This run uses the IHP SG13G2 PDK with a modified .lib file. The gates' delay, capacitance and power values were changed, so the results differ from those of the original IHP SG13G2. The other PDK files (.lef, .gds, wire RC) are unchanged.

[config.mk]
export PLATFORM = ihp-sg13g2
export DESIGN_NAME = puf_eval_sequencer
export DESIGN_NICKNAME = d
export VERILOG_FILES = /design/src/rtl/puf_eval_sequencer.sv
export SDC_FILE = /design/constraint.sdc
export NUM_CORES = 1
export LEC_CHECK = 0
export ABC_AREA = 1
export BUFFER_PORTS_ARGS = -buffer_cell sg13g2_buf_2
export CAP_MARGIN = 20
export CELL_PAD_IN_SITES_DETAIL_PLACEMENT = 1
export CELL_PAD_IN_SITES_GLOBAL_PLACEMENT = 1
export CORE_ASPECT_RATIO = 1.1
export CORE_UTILIZATION = 40
export DETAILED_ROUTE_END_ITERATION = 8
export LIB_FILES = /design/modified/sg13g2_stdcell_typ_1p20V_25C.lib
export PLACE_DENSITY_LB_ADDON = 0.1
export SLEW_MARGIN = 20
export SYNTH_ARGS = -nofsm -noshare
export SYNTH_HDL_FRONTEND = slang
export SYNTH_SLANG_ARGS = --single-unit
[constraint.sdc]
create_clock -name clk -period 6.3 [get_ports clk]
set_clock_uncertainty 0.15 [all_clocks]
set_input_delay 1.26 -clock clk [delete_from_list [all_inputs] [get_ports clk]]
set_output_delay 1.26 -clock clk [all_outputs]
set_load 0.03 [all_outputs]
[src/rtl/puf_eval_sequencer.sv]
// Repeats one PUF datapath evaluation reps times, majority-votes each response bit and flags split votes.
// Define PUF_SEQ_SETTLE_EN to insert SETTLE_CYCLES idle cycles between consecutive evaluations.
module puf_eval_sequencer #(
  parameter int CH_WIDTH       = 128,
  parameter int RSP_WIDTH      = 16,
  parameter int TIMEOUT_CYCLES = 65535,
  parameter int SETTLE_CYCLES  = 16
) (
  input  logic                 clk,
  input  logic                 reset,
  input  logic                 start,
  input  logic [7:0]           num_evals,
  input  logic [CH_WIDTH-1:0]  challenge_in,
  input  logic [15:0]          op_a_in,
  input  logic [15:0]          op_b_in,
  output logic                 busy,
  output logic                 done,
  output logic                 err_timeout,
  output logic [RSP_WIDTH-1:0] response_out,
  output logic [RSP_WIDTH-1:0] unstable_mask,
  output logic                 puf_trigger,
  output logic [CH_WIDTH-1:0]  puf_challenge,
  output logic [15:0]          puf_op_a,
  output logic [15:0]          puf_op_b,
  input  logic                 puf_done,
  input  logic [RSP_WIDTH-1:0] puf_response,
  output logic [2:0]           dbgState
);

  // Handshakes: start is taken only in IDLE with busy=0 (never queued); each evaluation is one
  // puf_trigger pulse, and the answer is the first puf_done=1 seen after puf_done was sampled low.

  typedef enum logic [2:0] {
    IDLE      = 3'd0,
    TRIG      = 3'd1,
    WAIT_LOW  = 3'd2,
    WAIT_HIGH = 3'd3,
    ACCUM     = 3'd4,
`ifdef PUF_SEQ_SETTLE_EN
    SETTLE    = 3'd5,
`endif
    VOTE      = 3'd6,
    FINISH    = 3'd7
  } state_t;

  localparam int TO_W = $clog2(TIMEOUT_CYCLES + 1);
  localparam logic [TO_W-1:0] TO_LAST = TO_W'(TIMEOUT_CYCLES - 1);

  state_t                 state;
  logic [7:0]             reps;
  logic [7:0]             evalCnt;
  logic [7:0]             voteCnt [RSP_WIDTH];
  logic [RSP_WIDTH-1:0]   capReg;
  logic [TO_W-1:0]        timeoutCnt;

`ifdef PUF_SEQ_SETTLE_EN
  localparam int ST_W = (SETTLE_CYCLES > 1) ? $clog2(SETTLE_CYCLES) : 1;
  localparam logic [ST_W-1:0] ST_LAST = ST_W'(SETTLE_CYCLES - 1);
  logic [ST_W-1:0]        settleCnt;
`else
  logic unusedSettle;
  assign unusedSettle = (SETTLE_CYCLES != 0);
`endif

  assign dbgState = state;

  always_ff @(posedge clk) begin
    if (reset) begin
      state         <= IDLE;
      busy          <= 1'b0;
      done          <= 1'b0;
      err_timeout   <= 1'b0;
      response_out  <= '0;
      unstable_mask <= '0;
      puf_trigger   <= 1'b0;
      puf_challenge <= '0;
      puf_op_a      <= '0;
      puf_op_b      <= '0;
      reps          <= '0;
      evalCnt       <= '0;
      capReg        <= '0;
      timeoutCnt    <= '0;
      for (int i = 0; i < RSP_WIDTH; i++) voteCnt[i] <= '0;
`ifdef PUF_SEQ_SETTLE_EN
      settleCnt     <= '0;
`endif
    end else begin
      puf_trigger <= 1'b0;
      done        <= 1'b0;
      case (state)
        IDLE: begin
          if (start && !busy) begin
            puf_challenge <= challenge_in;
            puf_op_a      <= op_a_in;
            puf_op_b      <= op_op_b_sel(op_b_in);
            reps          <= (num_evals == 8'd0) ? 8'd1 : num_evals;
            evalCnt       <= '0;
            for (int i = 0; i < RSP_WIDTH; i++) voteCnt[i] <= '0;
            err_timeout   <= 1'b0;
            response_out  <= '0;
            unstable_mask <= '0;
            busy          <= 1'b1;
            puf_trigger   <= 1'b1;
            state         <= TRIG;
          end
        end
        TRIG: begin
          timeoutCnt <= '0;
          state      <= WAIT_LOW;
        end
        WAIT_LOW, WAIT_HIGH: begin
          // A valid answer in WAIT_HIGH wins over a timeout expiring in the same cycle.
          if (state == WAIT_HIGH && puf_done) begin
            capReg <= puf_response;
            state  <= ACCUM;
          end else if (timeoutCnt == TO_LAST) begin
            err_timeout   <= 1'b1;
            response_out  <= '0;
            unstable_mask <= '1;
            done          <= 1'b1;
            state         <= FINISH;
          end else begin
            timeoutCnt <= timeoutCnt + 1'b1;
            if (state == WAIT_LOW && !puf_done) state <= WAIT_HIGH;
          end
        end
        ACCUM: begin
          for (int i = 0; i < RSP_WIDTH; i++) voteCnt[i] <= voteCnt[i] + {7'd0, capReg[i]};
          evalCnt <= evalCnt + 8'd1;
          if (evalCnt + 8'd1 == reps) begin
            state <= VOTE;
          end else begin
`ifdef PUF_SEQ_SETTLE_EN
            settleCnt <= '0;
            state     <= SETTLE;
`else
            puf_trigger <= 1'b1;
            state       <= TRIG;
`endif
          end
        end
`ifdef PUF_SEQ_SETTLE_EN
        SETTLE: begin
          if (settleCnt == ST_LAST) begin
            puf_trigger <= 1'b1;
            state       <= TRIG;
          end else begin
            settleCnt <= settleCnt + 1'b1;
          end
        end
`endif
        VOTE: begin
          // 9-bit compare so 2*cnt cannot wrap; an exact tie votes 0.
          for (int i = 0; i < RSP_WIDTH; i++) begin
            response_out[i]  <= ({voteCnt[i], 1'b0} > {1'b0, reps});
            unstable_mask[i] <= (voteCnt[i] != 8'd0) && (voteCnt[i] != reps);
          end
          done  <= 1'b1;
          state <= FINISH;
        end
        FINISH: begin
          busy  <= 1'b0;
          state <= IDLE;
        end
        default: state <= IDLE;
      endcase
    end
  end

  function automatic logic [15:0] op_op_b_sel(input logic [15:0] v);
    return v;
  endfunction

endmodule

[ihp-sg13g2_excerpts/config.mk]
# Excerpt of ihp-sg13g2/config.mk
# The design's config.mk overrides what is set with ?=.
export DONT_USE_CELLS += \
sg13g2_lgcp_1 \
sg13g2_sighold \
sg13g2_slgcp_1 \
sg13g2_dfrbp_2
export IO_PLACER_V ?= Metal2
export IO_PLACER_H ?= Metal3
export MIN_ROUTING_LAYER    ?= Metal2
export MAX_ROUTING_LAYER    ?= Metal5
[ihp-sg13g2_excerpts/tech.lef]
# Excerpt of ihp-sg13g2/lef/sg13g2_tech.lef
LAYER Metal1
  TYPE ROUTING ;
  DIRECTION HORIZONTAL ;
  PITCH 0.42 ;
  WIDTH 0.16 ;
END Metal1
LAYER Metal2
  TYPE ROUTING ;
  DIRECTION VERTICAL ;
  PITCH 0.48 ;
  WIDTH 0.20 ;
END Metal2
LAYER Metal3
  TYPE ROUTING ;
  DIRECTION HORIZONTAL ;
  PITCH 0.42 ;
  WIDTH 0.20 ;
END Metal3
LAYER Metal4
  TYPE ROUTING ;
  DIRECTION VERTICAL ;
  PITCH 0.48 ;
  WIDTH 0.20 ;
END Metal4
LAYER Metal5
  TYPE ROUTING ;
  DIRECTION HORIZONTAL ;
  PITCH 0.42 ;
  WIDTH 0.20 ;
END Metal5
# Excerpt of ihp-sg13g2/lef/sg13g2_stdcell.lef
SITE CoreSite
  CLASS CORE ;
  SIZE 0.48 BY 3.78 ;
END CoreSite
[ihp-sg13g2_excerpts/setRC.tcl]
# Excerpt of ihp-sg13g2/setRC.tcl
# Resistance in kohm and capacitance in pF, per um of wire. Final timing uses extracted values instead.
set_layer_rc -layer Metal2 -resistance 2.53519E-03 -capacitance 1.69121E-04
set_layer_rc -layer Metal3 -resistance 1.54329E-03 -capacitance 1.82832E-04
set_layer_rc -layer Metal4 -resistance 6.31424E-04 -capacitance 1.66454E-04
set_layer_rc -layer Metal5 -resistance 6.84051E-04 -capacitance 8.57431E-05
set_wire_rc -signal -resistance 2.07259E-03 -capacitance 1.73072E-04
set_wire_rc -clock -resistance 2.48603E-03 -capacitance 1.44812E-04
[ihp-sg13g2_excerpts/modified/cells.lib]
/* modified .lib: these are not the original PDK's values */
/* Excerpt of the modified library that the flow read. It holds, for a selection of cell families,
   the type with the most instances after synthesis of the first run. It also covers part of the
   worst setup path after layout of the first run. Some of that path's arcs have their delay table,
   with only the index points near the path's slews and loads. Where several tables fit an arc's
   edges, the slowest sets its delay; tables that set no delay on this path are left out. Further
   tables are examples, with their first few index points only. Everything else is left out. */
/* /design/modified/sg13g2_stdcell_typ_1p20V_25C.lib (modified) */
library (sg13g2_stdcell_typ_1p20V_25C) {
  delay_model : table_lookup;
  capacitive_load_unit (1,pf);
  leakage_power_unit : "1pW";
  time_unit : "1ns";
  voltage_unit : "1V";
  nom_voltage : 1.2;
  power_lut_template (POWER_7x7ds1) {
    variable_1 : input_transition_time;
    variable_2 : total_output_net_capacitance;
  }
  lu_table_template (TIMING_DELAY_7x7ds1) {
    variable_1 : input_net_transition;
    variable_2 : total_output_net_capacitance;
  }
  power_lut_template (passive_POWER_7x1ds1) {
    variable_1 : input_transition_time;
  }
  cell (sg13g2_a21oi_1) {
    area : 9.072;
    cell_leakage_power : 90.4368;
    pin (Y) {
      direction : "output";
      function : "!((A1*A2)+B1)";
      timing () {
        related_pin : "A1";
        timing_sense : negative_unate;
        timing_type : combinational;
        cell_rise (TIMING_DELAY_7x7ds1) {
          index_1 ("0.0186, 0.0966, 0.174");
          index_2 ("0.001, 0.0234");
          values ( \
            "0.0703653, 0.268054", \
            "0.108972, 0.316743", \
            "0.130105, 0.357678" \
          );
        }
      }
    }
    pin (A1) {
      direction : "input";
      capacitance : 0.00268239;
      rise_capacitance : 0.00265747;
      fall_capacitance : 0.00270731;
    }
    pin (A2) {
      direction : "input";
      capacitance : 0.00271405;
      rise_capacitance : 0.00275528;
      fall_capacitance : 0.00267281;
    }
    pin (B1) {
      direction : "input";
      capacitance : 0.00256168;
      rise_capacitance : 0.00262443;
      fall_capacitance : 0.00249893;
    }
  }
  cell (sg13g2_buf_1) {
    area : 7.2576;
    cell_leakage_power : 113.627;
    pin (X) {
      direction : "output";
      function : "A";
      timing () {
        related_pin : "A";
        timing_sense : positive_unate;
        timing_type : combinational;
        cell_rise (TIMING_DELAY_7x7ds1) {
          index_1 ("0.174, 0.3294, 0.6408, 1.263");
          index_2 ("0.0234, 0.039, 0.0648");
          values ( \
            "0.215182, 0.270072, 0.360712", \
            "0.255407, 0.310194, 0.400424", \
            "0.31375, 0.368067, 0.458183", \
            "0.397117, 0.451336, 0.540732" \
          );
        }
      }
    }
    pin (A) {
      direction : "input";
      capacitance : 0.00201442;
      rise_capacitance : 0.00204053;
      fall_capacitance : 0.0019883;
    }
  }
  cell (sg13g2_dfrbpq_1) {
    area : 48.9888;
    cell_leakage_power : 811.72;
    pin (Q) {
      direction : "output";
      function : "IQ";
      timing () {
        related_pin : "CLK";
        timing_sense : non_unate;
        timing_type : rising_edge;
        cell_fall (TIMING_DELAY_7x7ds1) {
          index_1 ("0.0186, 0.0966");
          index_2 ("0.039, 0.0648");
          values ( \
            "0.377783, 0.466331", \
            "0.436485, 0.524987" \
          );
        }
      }
    }
    pin (CLK) {
      direction : "input";
      capacitance : 0.00310204;
      rise_capacitance : 0.00332567;
      fall_capacitance : 0.00284114;
      internal_power () {
        rise_power (passive_POWER_7x1ds1) {
          index_1 ("0.0186, 0.0966");
          values ( \
            "0.00762229, 0.00735574" \
          );
        }
      }
    }
    pin (D) {
      direction : "input";
      capacitance : 0.00158997;
      rise_capacitance : 0.00157867;
      fall_capacitance : 0.00160129;
    }
    pin (RESET_B) {
      direction : "input";
      capacitance : 0.00569706;
      rise_capacitance : 0.00570818;
      fall_capacitance : 0.00568779;
    }
    ff (IQ,IQN) {
      clear : "RESET_B'";
      clocked_on : "CLK";
      next_state : "D";
    }
  }
  cell (sg13g2_inv_1) {
    area : 5.4432;
    cell_leakage_power : 93.2447;
    pin (Y) {
      direction : "output";
      function : "!(A)";
      timing () {
        related_pin : "A";
        timing_sense : negative_unate;
        timing_type : combinational;
        cell_rise (TIMING_DELAY_7x7ds1) {
          index_1 ("0.0186, 0.0966");
          index_2 ("0.001, 0.0234");
          values ( \
            "0.0337261, 0.139231", \
            "0.0653268, 0.208902" \
          );
        }
      }
    }
    pin (A) {
      direction : "input";
      capacitance : 0.00375636;
      rise_capacitance : 0.00382415;
      fall_capacitance : 0.00368858;
    }
  }
  cell (sg13g2_nand2_1) {
    area : 7.2576;
    cell_leakage_power : 82.0581;
    pin (Y) {
      direction : "output";
      function : "!(A*B)";
      timing () {
        related_pin : "A";
        timing_sense : negative_unate;
        timing_type : combinational;
        cell_fall (TIMING_DELAY_7x7ds1) {
          index_1 ("0.174, 0.3294, 0.6408");
          index_2 ("0.001, 0.0234");
          values ( \
            "0.0822159, 0.251497", \
            "0.104168, 0.321444", \
            "0.135298, 0.424656" \
          );
        }
      }
      internal_power () {
        related_pin : "B";
        rise_power (POWER_7x7ds1) {
          index_1 ("0.0186, 0.0966, 0.174");
          index_2 ("0.001, 0.0234");
          values ( \
            "0.00130434, 0.001403", \
            "0.00120234, 0.00131197", \
            "0.00128013, 0.00127074" \
          );
        }
      }
    }
    pin (A) {
      direction : "input";
      capacitance : 0.00271277;
      rise_capacitance : 0.00275198;
      fall_capacitance : 0.00267357;
    }
    pin (B) {
      direction : "input";
      capacitance : 0.00279943;
      rise_capacitance : 0.00291027;
      fall_capacitance : 0.00268859;
    }
  }
  cell (sg13g2_nor2_1) {
    area : 7.2576;
    pin (Y) {
      direction : "output";
      function : "!(A+B)";
      timing () {
        related_pin : "B";
        timing_sense : negative_unate;
        timing_type : combinational;
        cell_rise (TIMING_DELAY_7x7ds1) {
          index_1 ("0.174, 0.3294, 0.6408");
          index_2 ("0.039, 0.0648");
          values ( \
            "0.603389, 0.877008", \
            "0.728279, 1.0106", \
            "0.933645, 1.25567" \
          );
        }
      }
    }
    pin (A) {
      direction : "input";
      capacitance : 0.00291905;
      rise_capacitance : 0.00289169;
      fall_capacitance : 0.00294641;
    }
    pin (B) {
      direction : "input";
      capacitance : 0.0028023;
      rise_capacitance : 0.00287306;
      fall_capacitance : 0.00273153;
    }
  }
  cell (sg13g2_nor4_1) {
    area : 10.8864;
    cell_leakage_power : 96.7689;
    pin (Y) {
      direction : "output";
      function : "!(A+B+C+D)";
    }
    pin (A) {
      direction : "input";
      capacitance : 0.00286728;
      rise_capacitance : 0.0028343;
      fall_capacitance : 0.00290025;
    }
    pin (B) {
      direction : "input";
      capacitance : 0.00288288;
      rise_capacitance : 0.00287412;
      fall_capacitance : 0.00289164;
    }
    pin (C) {
      direction : "input";
      capacitance : 0.00285344;
      rise_capacitance : 0.00286672;
      fall_capacitance : 0.00284014;
    }
    pin (D) {
      direction : "input";
      capacitance : 0.00271929;
      rise_capacitance : 0.00280748;
      fall_capacitance : 0.0026311;
    }
  }
  cell (sg13g2_o21ai_1) {
    area : 9.072;
    cell_leakage_power : 189.96;
    pin (Y) {
      direction : "output";
      function : "!((A1+A2)*B1)";
      timing () {
        related_pin : "B1";
        timing_sense : negative_unate;
        timing_type : combinational;
        when : "(!A1 * A2)";
        cell_rise (TIMING_DELAY_7x7ds1) {
          index_1 ("0.0966, 0.174, 0.3294");
          index_2 ("0.001, 0.0234");
          values ( \
            "0.0769877, 0.226774", \
            "0.0962689, 0.282513", \
            "0.123596, 0.372027" \
          );
        }
      }
      internal_power () {
        related_pin : "B1";
        rise_power (POWER_7x7ds1) {
          index_1 ("0.0186, 0.0966");
          index_2 ("0.001, 0.0234, 0.039");
          values ( \
            "0.00188149, 0.00245205, 0.00244358", \
            "0.0017111, 0.00218983, 0.00223313" \
          );
        }
      }
    }
    pin (A1) {
      direction : "input";
      capacitance : 0.00374242;
      rise_capacitance : 0.00384524;
      fall_capacitance : 0.0036396;
    }
    pin (A2) {
      direction : "input";
      capacitance : 0.00370807;
      rise_capacitance : 0.00391557;
      fall_capacitance : 0.00350056;
    }
    pin (B1) {
      direction : "input";
      capacitance : 0.00356269;
      rise_capacitance : 0.00366258;
      fall_capacitance : 0.0034628;
    }
  }
  cell (sg13g2_tiehi) {
    area : 7.2576;
    cell_leakage_power : 46.4529;
    pin (L_HI) {
      direction : "output";
      function : "1";
    }
  }
  cell (sg13g2_xor2_1) {
    area : 14.5152;
    cell_leakage_power : 247.655;
    pin (X) {
      direction : "output";
      function : "(A^B)";
      timing () {
        related_pin : "A";
        timing_sense : non_unate;
        timing_type : combinational;
        cell_rise (TIMING_DELAY_7x7ds1) {
          index_1 ("0.0186, 0.0966");
          index_2 ("0.001, 0.0234, 0.039");
          values ( \
            "0.0880893, 0.286, 0.421549", \
            "0.131009, 0.33565, 0.471641" \
          );
        }
      }
    }
    pin (A) {
      direction : "input";
      capacitance : 0.00620489;
      rise_capacitance : 0.00627874;
      fall_capacitance : 0.00613103;
    }
    pin (B) {
      direction : "input";
      capacitance : 0.00554646;
      rise_capacitance : 0.00563411;
      fall_capacitance : 0.00545881;
    }
  }
}
(results with the modified .lib)
; The excerpt's cells in the synthesized netlist of the first run
[synth_cell_usage]
columns = cell, n, area_um2
row1 = nand2_1, 628, 4557.8
row2 = inv_1, 385, 2095.6
row3 = o21ai_1, 378, 3429.2
row4 = dfrbpq_1, 375, 18370.8
row5 = buf_1, 118, 856.4
row6 = a21oi_1, 117, 1061.4
row7 = nor4_1, 39, 424.6
row8 = xor2_1, 34, 493.5
row9 = nor2_1, 17, 123.4
row10 = tiehi, 1, 7.3
row11 = other types (21), 683, 7739.9
row12 = total, 2775, 39159.9

; Cell delays on the worst setup path of the routed design of the first run
; With extracted wires. A load is pins plus wire; the timer also models wire resistance, so a delay can differ from the table's value at that load.
[layout_launch]
path_kind = register to register
launch_clock_arrival_ns = 0.3646
[layout_arcs]
columns = cell, pins, edges, input_wire_delay_ns, in_slew_ns, fanout, load_cap_pF, arc_delay_ns, out_arrival_ns
row1 = dfrbpq_1, CLK -> Q, rise -> fall, 0.0000, 0.0323, 6, 0.0467, 0.4137, 0.7783
row2 = nor2_2, B -> Y, fall -> rise, 0.0010, 0.2287, 4, 0.0200, 0.2945, 1.0738
row3 = nand2_1, A -> Y, rise -> fall, 0.0001, 0.2496, 3, 0.0191, 0.2481, 1.3221
row4 = nor2_1, B -> Y, fall -> rise, 0.0001, 0.2060, 8, 0.0504, 0.7504, 2.0726
row5 = buf_1, A -> X, rise -> rise, 0.0011, 0.7882, 6, 0.0351, 0.3740, 2.4477
row6 = buf_1, A -> X, rise -> rise, 0.0006, 0.1928, 8, 0.0416, 0.2835, 2.7318
row7 = buf_1, A -> X, rise -> rise, 0.0005, 0.2206, 7, 0.0338, 0.2634, 2.9958
row8 = buf_1, A -> X, rise -> rise, 0.0009, 0.1817, 8, 0.0420, 0.2822, 3.2789
row9 = buf_1, A -> X, rise -> rise, 0.0004, 0.2225, 8, 0.0403, 0.2868, 3.5661
row10 = nand3_1, A -> Y, rise -> fall, 0.0002, 0.2138, 1, 0.0055, 0.1583, 3.7246
row11 = o21ai_1, B1 -> Y, fall -> rise, 0.0000, 0.1221, 1, 0.0046, 0.1090, 3.8337
[layout_capture]
arrival_ns = 3.8337
t_required_ns = 6.2860
setup_slack_ns = 2.4522

(results with the modified .lib)
==> reports/metrics.cfg, run 1 <==
[run_status]
status=finished clean

[synthesis]
synthDistinctLibCells=31
postSynthCellCount=2775
ys_ff_latch=375
synth_warnings=1
netlist_area_um2=39160
avgSynthCellArea_um2=14.11
ys_seq_area_share_pct=46.91

[finish]
antenna_cells=0
fin_nets=3675
layout-drive-gt1-share_pct=15.97
stdcell_area_um2=46070
syn2layout_area_growth_pct=17.63

[sta]
max_slew.worst_pin.slew_ns=0.7882
tns_ns=0
finalSetupViolations=0
slew_headroom_pct=68.56
drv_fanout=0
finalCriticalPeriod_ns=3.848
slew_viol_final=0
fin_crit_sh_pct=61.08
finalHoldViolations=0
max_freq_mhz=259.9
grt_setup_unrepaired=false

[floorplanning]
ios=387
die_area_um2=121100
initial_core_util_pct=40.48
nWellTaps=0
num_rows=86
die_w_um=333.3
die_h_um=363.2
core_um2=96740

[cts]
clock-root-buffer=buf_16
clk_latency_ns=0.38
cts_tree=built
cts_inserted_buffers=56
cts_setup_buffers=0
cts_hold_buf=0
cts_resized=0
cts_buffer_depth=3
clk_pin_slew_ns=0.04
cts_max_level=3
clock_sinks=375

[grt]
grt_max_degree=9
grt_antenna_before_repair=0
overflow=0
track_usage_pct=10.87
grt_pass1_vias=20820
grt_pass1_wl_mm=153.5

[detailed_routing]
vias=19650
wl_metal4_mm=3.118
initialDrtViolationCount=987
viasPerCell=5.634
ant_nets=0
dr.pass1.iters=5
wl_metal2_mm=52.83
wl_mm=102.7
wl_per_cell_um=29.44
metal3_length_mm=46.70
drcViolationCount=0

[run]
max_cap_violations=0

[pwr]
leakage_uw=2.698
powerDensity_nw_per_um2=119.4
peakVddDrop_v=0.006739
p_sw_uw=1850
power_frac_seq_pct=47.4
power.share.clock_pct=29.1
p_sw_share_pct=33.63
p_comb_share_pct=23.4
internal-power_uw=3648

[placed_design]
hpwl_mm=82.13
port_buffers=386
gp_congestion=0.6334
place_area_um2=43470

[setup_path]
worstPathMaxFanout=8
path_class=reg2reg
critPathCaptureType=flip-flop
cp-start-kind=flip-flop
required_ns=6.29
cp.arrival_ns=3.83

[hold_path]
hold_class=reg2reg

==> metal layers <==
metal   up-vias  part of all wire (%)  GRT usage (%)
Metal3      383                    45          17.82
Metal4        6                   3.0         0.1472
Metal1    10160                     -              -
Metal5        -                 0.030              0
Metal2     9096                    51          26.31
==> cells in the final DEF (no fill, tap or decap), types with 36 or more instances in the layout <==
cell type,count
a21oi_1,117
buf_1,175
buf_16,57
buf_2,386
dfrbpq_1,375
inv_1,385
nand2_1,628
nand2_2,36
nand2b_1,49
nand3_1,215
nand4_1,37
nor2_2,36
nor4_1,39
o21ai_1,378
tiehi,375
==> state kept, by name, indices dropped and copies added (netlist names), 3 cells and up <==
register / cells
capReg: 16
dbgState: 3
evalCnt: 8
puf_challenge: 128
puf_op_a: 16
puf_op_b: 16
reps: 8
response_out: 16
timeoutCnt: 16
unstable_mask: 16
voteCnt: 128
==> cell usage after synthesis, drive strengths merged <==
library cell / n / area (um^2)
tiehi: 1 / 7.258
xnor2: 31 / 450.0
nand3b: 9 / 114.3
o21ai: 378 / 3429
nor2: 53 / 515.3
nand4: 37 / 402.8
nor3: 16 / 152.4
a21oi: 126 / 1192
dfrbpq: 375 / 18370
inv: 416 / 2408
nand3: 215 / 1950
nand2: 664 / 4950
nor2b: 4 / 36.29
xor2: 34 / 493.5
a22oi: 9 / 97.64
a221oi: 32 / 464.5
buf: 281 / 3181
a21o: 6 / 76.20
nor4: 39 / 424.6
nand2b: 49 / 444.5
==> critical path, stage by stage (launching register included) <==
cell      delay (ns)
dfrbpq_1        0.41
nor2_2          0.29
nand2_1         0.25
nor2_1          0.75
buf_1           0.37
buf_1           0.28
buf_1           0.26
buf_1           0.28
buf_1           0.29
nand3_1         0.16
o21ai_1         0.11
==> path summary, 6_finish.rpt <==
kind	from	to	depth (start not counted)	slack (ns)
setup reg to reg	dbgState[1]	voteCnt[0][40]	10	2.45
hold reg to reg	puf_challenge[81]	puf_challenge[81]	2	0.31
hold / removal	puf_challenge[81]	puf_challenge[81]	2	0.31
setup / recovery	dbgState[1]	voteCnt[0][40]	10	2.45
==> final cells by class <==
cell class,count,area [um^2]
fill,7015,50680
sequential,375,18370
multi-input combinational,1702,15190
timing repair buffer,561,4772
tie,375,2722
clock buffer,58,2600
inverter,416,2408
==> stage by stage <==
step	cells	power (uW)	hold slack (ns)	setup WS [ns]	util, %
after CTS	3487	5538	0.3145	2.385	47.62
after global placement	3429	3895	0.2908	2.216	44.93
final	3487	5501	0.3054	2.452	47.62
after detailed placement	3429	3931	0.2988	2.013	44.93
after global routing	3487	5761	0.3354	2.165	47.62
after floorplan	3149	3436	0.2951	3.480	-
==> power by group through the flow <==
stage	sequential [uW]	clock (uW)	combinational, uW
floorplan	2800	0	637
global placement	2630	0	1270
detailed placement	2640	0	1290
CTS	2610	1630	1300
global route	2630	1710	1420
finish	2610	1600	1290
==> cells by family (layout without fill, tap and decap cells) <==
group,after synthesis,count (layout),synth area share (%)
flops,375,375,46.91
other cells,1,375,0.01853
xor+xnor,65,65,2.409
simple gates,1086,1086,22.96
compound gates,551,551,13.43
buf+inv,697,1035,14.27
(Power assumes the default switching activity.)
==> inputs of run 2 (changes only) <==
==> constraint.sdc (replaced) <==
create_clock -name clk -period 3.8 [get_ports clk]
set_clock_uncertainty 0.15 [all_clocks]
set_input_delay 0.76 -clock clk [delete_from_list [all_inputs] [get_ports clk]]
set_output_delay 0.76 -clock clk [all_outputs]
set_load 0.03 [all_outputs]
(results with the modified .lib)
==> run 2 against run 1 <==
First-iteration DRC count rose by 6.7%. Hold slack improved by 0.0016 ns. Clock-buffer cell count did not move. Largest power group unchanged. Register-to-register slack got worse by 1.7 ns. Largest cell class unchanged. Sequential share of layout area fell by 0.21 points. Via count barely moved.
==> reports/metrics.cfg, run 2 (same netlist as run 1, synthesis figures left out) <==
[cts]
clk_pin_slew_ns=0.03
cts_hold_buf=0
cts_max_level=3
cts_tree=built
clock-root-buffer=buf_16
cts_inserted_buffers=56
clk_latency_ns=0.37
cts_buffer_depth=3
cts_resized=0
cts_setup_buffers=0
clock_sinks=375

[hold_path]
hold_class=reg2reg

[run_status]
status=finished clean

[floorplanning]
die_w_um=333.3
nWellTaps=0
ios=387
core_um2=96740
initial_core_util_pct=40.48
die_h_um=363.2
num_rows=86
die_area_um2=121100

[finish]
syn2layout_area_growth_pct=18.26
fin_nets=3697
layout_commonest_cell=nand2_1
layout_common_cells=628 x nand2_1, 406 x buf_2, 385 x inv_1, 378 x o21ai_1
stdcell_area_um2=46310
top_regs=puf_challenge x128, voteCnt x128
layout-drive-gt1-share_pct=16.53
antenna_cells=0

[grt]
track_usage_pct=10.88
grt_pass1_wl_mm=153.5
grt_max_degree=9
overflow=0
grt_pass1_vias=20760
grt_antenna_before_repair=0

[setup_path]
cp.arrival_ns=3.06
critPathCaptureType=flip-flop
worstPathMaxFanout=8
required_ns=3.80
cp-start-kind=flip-flop
path_class=reg2reg

[sta]
tns_ns=0
slew_viol_final=0
finalSetupViolations=0
drv_fanout=0
grt_setup_unrepaired=false
fin_crit_sh_pct=80.55
max_freq_mhz=326.7
max_slew.worst_pin.slew_ns=0.5641
slew_headroom_pct=77.50
finalCriticalPeriod_ns=3.061
finalHoldViolations=0

[run]
max_cap_violations=0

[detailed_routing]
wl_per_cell_um=29.22
metal3_length_mm=46.86
vias=19640
wl_metal4_mm=2.707
drcViolationCount=0
wl_metal2_mm=52.89
wl_mm=102.5
dr.pass1.iters=5
viasPerCell=5.596
initialDrtViolationCount=1053
ant_nets=0

[pwr]
leakage_uw=2.696
powerDensity_nw_per_um2=196.5
peakVddDrop_v=0.01295

[placed_design]
port_buffers=386
place_area_um2=43710
gp_congestion=0.6137
hpwl_mm=82.64

[run 2: changes by cell type in the layout (fill, tap and decap cells not counted), sizes merged]
cell,previous run,this run
buf,619,641
[run 2: worst paths after layout]
| check | from | end | slack (ns) | cells past startpoint |
|---|---|---|---|---|
| min | puf_challenge[28] | puf_challenge[28] | 0.31 | 2 |
| min reg2reg | puf_challenge[28] | puf_challenge[28] | 0.31 | 2 |
| max | timeoutCnt[4] | unstable_mask[6] | 0.74 | 10 |
| max reg2reg | timeoutCnt[4] | unstable_mask[6] | 0.74 | 10 |
[run 2: critical path, cell delays in order, from the launching register on]
cell and delay, ns:
dfrbpq_1 0.33, nand3_1 0.21, nor2_2 0.23, nand4_1 0.42
nand2_1 0.16, nand3_1 0.44, inv_8 0.15, buf_1 0.22
buf_1 0.25, o21ai_1 0.15, a21oi_1 0.13
[run 2: routing by layer]
layer   up-vias  share of wire, %  track usage (%)
Metal1    10200                 -                -
Metal2     9039                52            26.37
Metal3      389                46            17.74
Metal4        9               2.6           0.2173
Metal5        -             0.060                0
[run 2: cell type report]
class / instances / area (um^2)
fill: 6972 / 50430
clock buffer: 58 / 2600
multi-input combinational: 1702 / 15190
tie: 375 / 2722
inverter: 416 / 2408
sequential: 375 / 18370
timing repair buffer: 583 / 5017
[run 2: stage by stage]
step	std cells	worst slack [ns]	hold slack (ns)	util (%)	total power [uW]
2_1_floorplan	3149	1.480	0.2951	-	5697
3_3_place_gp	3451	0.6820	0.2886	45.18	6476
3_5_place_dp	3451	0.5854	0.2979	45.18	6531
4_1_cts	3509	0.7209	0.3150	47.87	9174
5_1_grt	3509	0.4188	0.3265	47.87	9554
6_report	3509	0.7391	0.3070	47.87	9100
[run 2: power breakdown]
part	internal (uW)	switching (uW)	total, uW
logic	530	1610	2150
registers	4110	208	4320
clock network	1420	1210	2630
total	6060	3030	9100
==> inputs of run 3 (changes only) <==
--- a/config.mk
+++ b/config.mk
@@ -5,7 +5,7 @@
 export SDC_FILE = /design/constraint.sdc
 export NUM_CORES = 1
 export LEC_CHECK = 0
-export ABC_AREA = 1
+export ABC_AREA = 0
 export BUFFER_PORTS_ARGS = -buffer_cell sg13g2_buf_2
 export CAP_MARGIN = 20
 export CELL_PAD_IN_SITES_DETAIL_PLACEMENT = 1
==> constraint.sdc (replaced) <==
create_clock -name clk -period 2.5 [get_ports clk]
set_clock_uncertainty 0.15 [all_clocks]
set_input_delay 0.5 -clock clk [delete_from_list [all_inputs] [get_ports clk]]
set_output_delay 0.5 -clock clk [all_outputs]
set_load 0.03 [all_outputs]
(results with the modified .lib)
==> run 3 against run 2 <==
Global-route usage down 0.15 points. Sequential cell count unchanged. Clock power is 53% higher. Critical endpoint is now voteCnt[0][31]. Largest power group unchanged.
==> reports/metrics.cfg, run 3 <==
[synthesis]
ys_ff_latch=375
avgSynthCellArea_um2=15.08
synthFlopType=dfrbpq_1
netlist_area_um2=39870
ys_seq_area_share_pct=46.08
synth.top_cells.by_count=456 x nand2_1, 375 x dfrbpq_1, 275 x o21ai_1
synth_warnings=1
synth_top_area_cell=dfrbpq_1
yosysMostFrequentCell=nand2_1
ys_top_cells_by_area=dfrbpq_1 46%, nand2_1 8.3%, o21ai_1 6.3%
synth_top_area_share_pct=46.08
postSynthCellCount=2644
synthDistinctLibCells=35

[detailed_routing]
wl_mm=102.6
ant_nets=0
drcViolationCount=0
wl_per_cell_um=29.53
viasPerCell=5.617
dr.pass1.iters=5
vias=19510
initialDrtViolationCount=900

[sta]
finalHoldViolations=0
finalCriticalPeriod_ns=2.371
max_freq_mhz=421.7
tns_ns=0
slew_headroom_pct=82.23
drv_fanout=0
finalSetupViolations=0
grt_setup_unrepaired=true
slew_viol_final=0
max_slew.worst_pin.slew_ns=0.4457
fin_crit_sh_pct=94.86

[finish]
syn2layout_area_growth_pct=21.51
fin_nets=3662
top_regs=puf_challenge x128, voteCnt x128
layout_common_cells=456 x nand2_1, 443 x buf_2, 375 x tiehi, 374 x dfrbpq_1, 281 x buf_1
layout_commonest_cell=nand2_1
layout-drive-gt1-share_pct=16.58
antenna_cells=0
nFillCells=7011

[pwr]
peakVddDrop_v=0.01284
powerDensity_nw_per_um2=235.7
leakage_uw=2.698
p_total_uw=11420

[cts]
clock-root-buffer=buf_16
cts_tree=built
cts_inserted_buffers=56
cts_buffer_depth=3
clk_pin_slew_ns=0.04
cts_max_level=3
clock_sinks=375
clk_latency_ns=0.37

[grt]
grt_pass1_vias=21080
grt_pass1_wl_mm=153.9
grt_max_degree=9
grt_antenna_before_repair=0
track_usage_pct=10.73
overflow=0

[floorplanning]
nWellTaps=0
die_area_um2=123000
num_rows=87
core_um2=98820
die_w_um=336.0
ios=387
initial_core_util_pct=40.35
die_h_um=366.1

[setup_path]
r2r_end=voteCnt[0][31]
crit_slowest_cell=and4_1
path_class=reg2reg
cp-start-kind=flip-flop
regToRegSetupSlack_ns=0.13
path_cells=and4_1, and3_1, and2_1, a21oi_1, o21ai_1, o21ai_1
timing.critical_path.depth=6
r2r-start=voteCnt[0][26]
worstPathMaxFanout=7
required_ns=2.51
r2r_cells=6
path_buf_inv=0
critPathCaptureType=flip-flop
crit_family=simple AND/OR/NAND/NOR gates
cp_common_cell=o21ai_1
slowest_delay_ns=0.51
crit_start=voteCnt[0][26]
crit_path_end=voteCnt[0][31]
cp.arrival_ns=2.39

[placed_design]
hpwl_mm=82.27
port_buffers=386
gp_congestion=0.6295

[run_status]
status=finished clean

[run]
max_cap_violations=0

[hold_path]
hold_class=in2reg

-- run 3: cell types whose count changed after synthesis, sizes merged, moves of 36 or more --
cell    previous run  this run
inv              416        85
nand2            664       456
nand3            215        62
a21oi            126       272
xnor2             31       160
o21ai            378       275
buf              281       375
nor2              53       137
nor2b              4        60
a22oi              9        64
nand2b            49        85
-- run 3: logic make-up (layout without fill, tap and decap cells) --
family	Yosys count	in the layout	share of synthesized area [%]
buffers and inverters	460	916	11.16
AND/OR/NAND/NOR	977	977	20.56
other	1	375	0.01820
XOR/XNOR	178	178	6.480
AO/OA/AOI/OAI	652	652	15.65
flip-flops	375	375	46.08
multiplexers	1	1	0.04551
-- run 3: metrics by stage --
| stage | hold WS [ns] | utilization (%) | instances | setup WS (ns) | cell area, um^2 |
|---|---|---|---|---|---|
| 2_1_floorplan | 0.3010 | - | 3018 | 0.1552 | 42590 |
| 3_3_place_gp | 0.2992 | 46.15 | 3396 | -0.02145 | 45600 |
| 3_5_place_dp | 0.3056 | 46.17 | 3398 | -0.07815 | 45620 |
| 4_1_cts | 0.1582 | 48.87 | 3463 | 0.01264 | 48300 |
| 5_1_grt | 0.1591 | 49.03 | 3474 | -0.08971 | 48450 |
| 6_report | 0.2311 | 49.03 | 3474 | 0.1285 | 48450 |
-- run 3: worst min-delay path, stage by stage --
cell and delay [ns]:
buf_2 0.07, nand2_1 0.04, a21oi_1 0.07
-- run 3: final cells by class --
class / instances / area [um^2] / share of cell area, %
clock buffer: 58 / 2600 / 5.366
sequential: 375 / 18370 / 37.92
timing repair buffer: 773 / 7205 / 14.87
inverter: 85 / 466.3 / 0.9624
tie: 375 / 2722 / 5.617
multi-input combinational: 1808 / 17090 / 35.26
-- run 3: repair_timing --
item | in CTS | in global routing
gates cloned | 0 | 0
gates resized for setup | 3 | 22
pin swaps | 2 | 7
setup buffers | 7 | 11
hold buffers | 0 | 0
setup endpoints to repair | 14 | 221
-- run 3: worst min-delay path by stage --
stage / end / cells past startpoint / slack, ns / startpoint
2_1_floorplan: capReg[0] / 2 / 0.30 / capReg[0]
3_3_place_gp: puf_challenge[43] / 2 / 0.30 / puf_challenge[43]
3_5_place_dp: puf_challenge[73] / 2 / 0.31 / puf_challenge[73]
4_1_cts: puf_challenge[43] / 3 / 0.16 / challenge_in[43]
5_1_grt: puf_challenge[14] / 3 / 0.16 / challenge_in[14]
6_report: puf_challenge[54] / 3 / 0.23 / challenge_in[54]
-- run 3: layer usage --
layer | wire length [um] | up-vias | global-route usage, %
Metal5 | 0 | - | 0
Metal1 | - | 10330 | -
Metal3 | 48870 | 294 | 18.24
Metal2 | 51530 | 8887 | 25.06
Metal4 | 2192 | 0 | 0.1828
-- run 3: where the power goes --
group	internal [uW]	total, uW	switching (uW)
clock network	2160	4030	1860
registers	5820	5910	94.8
logic	444	1480	1040
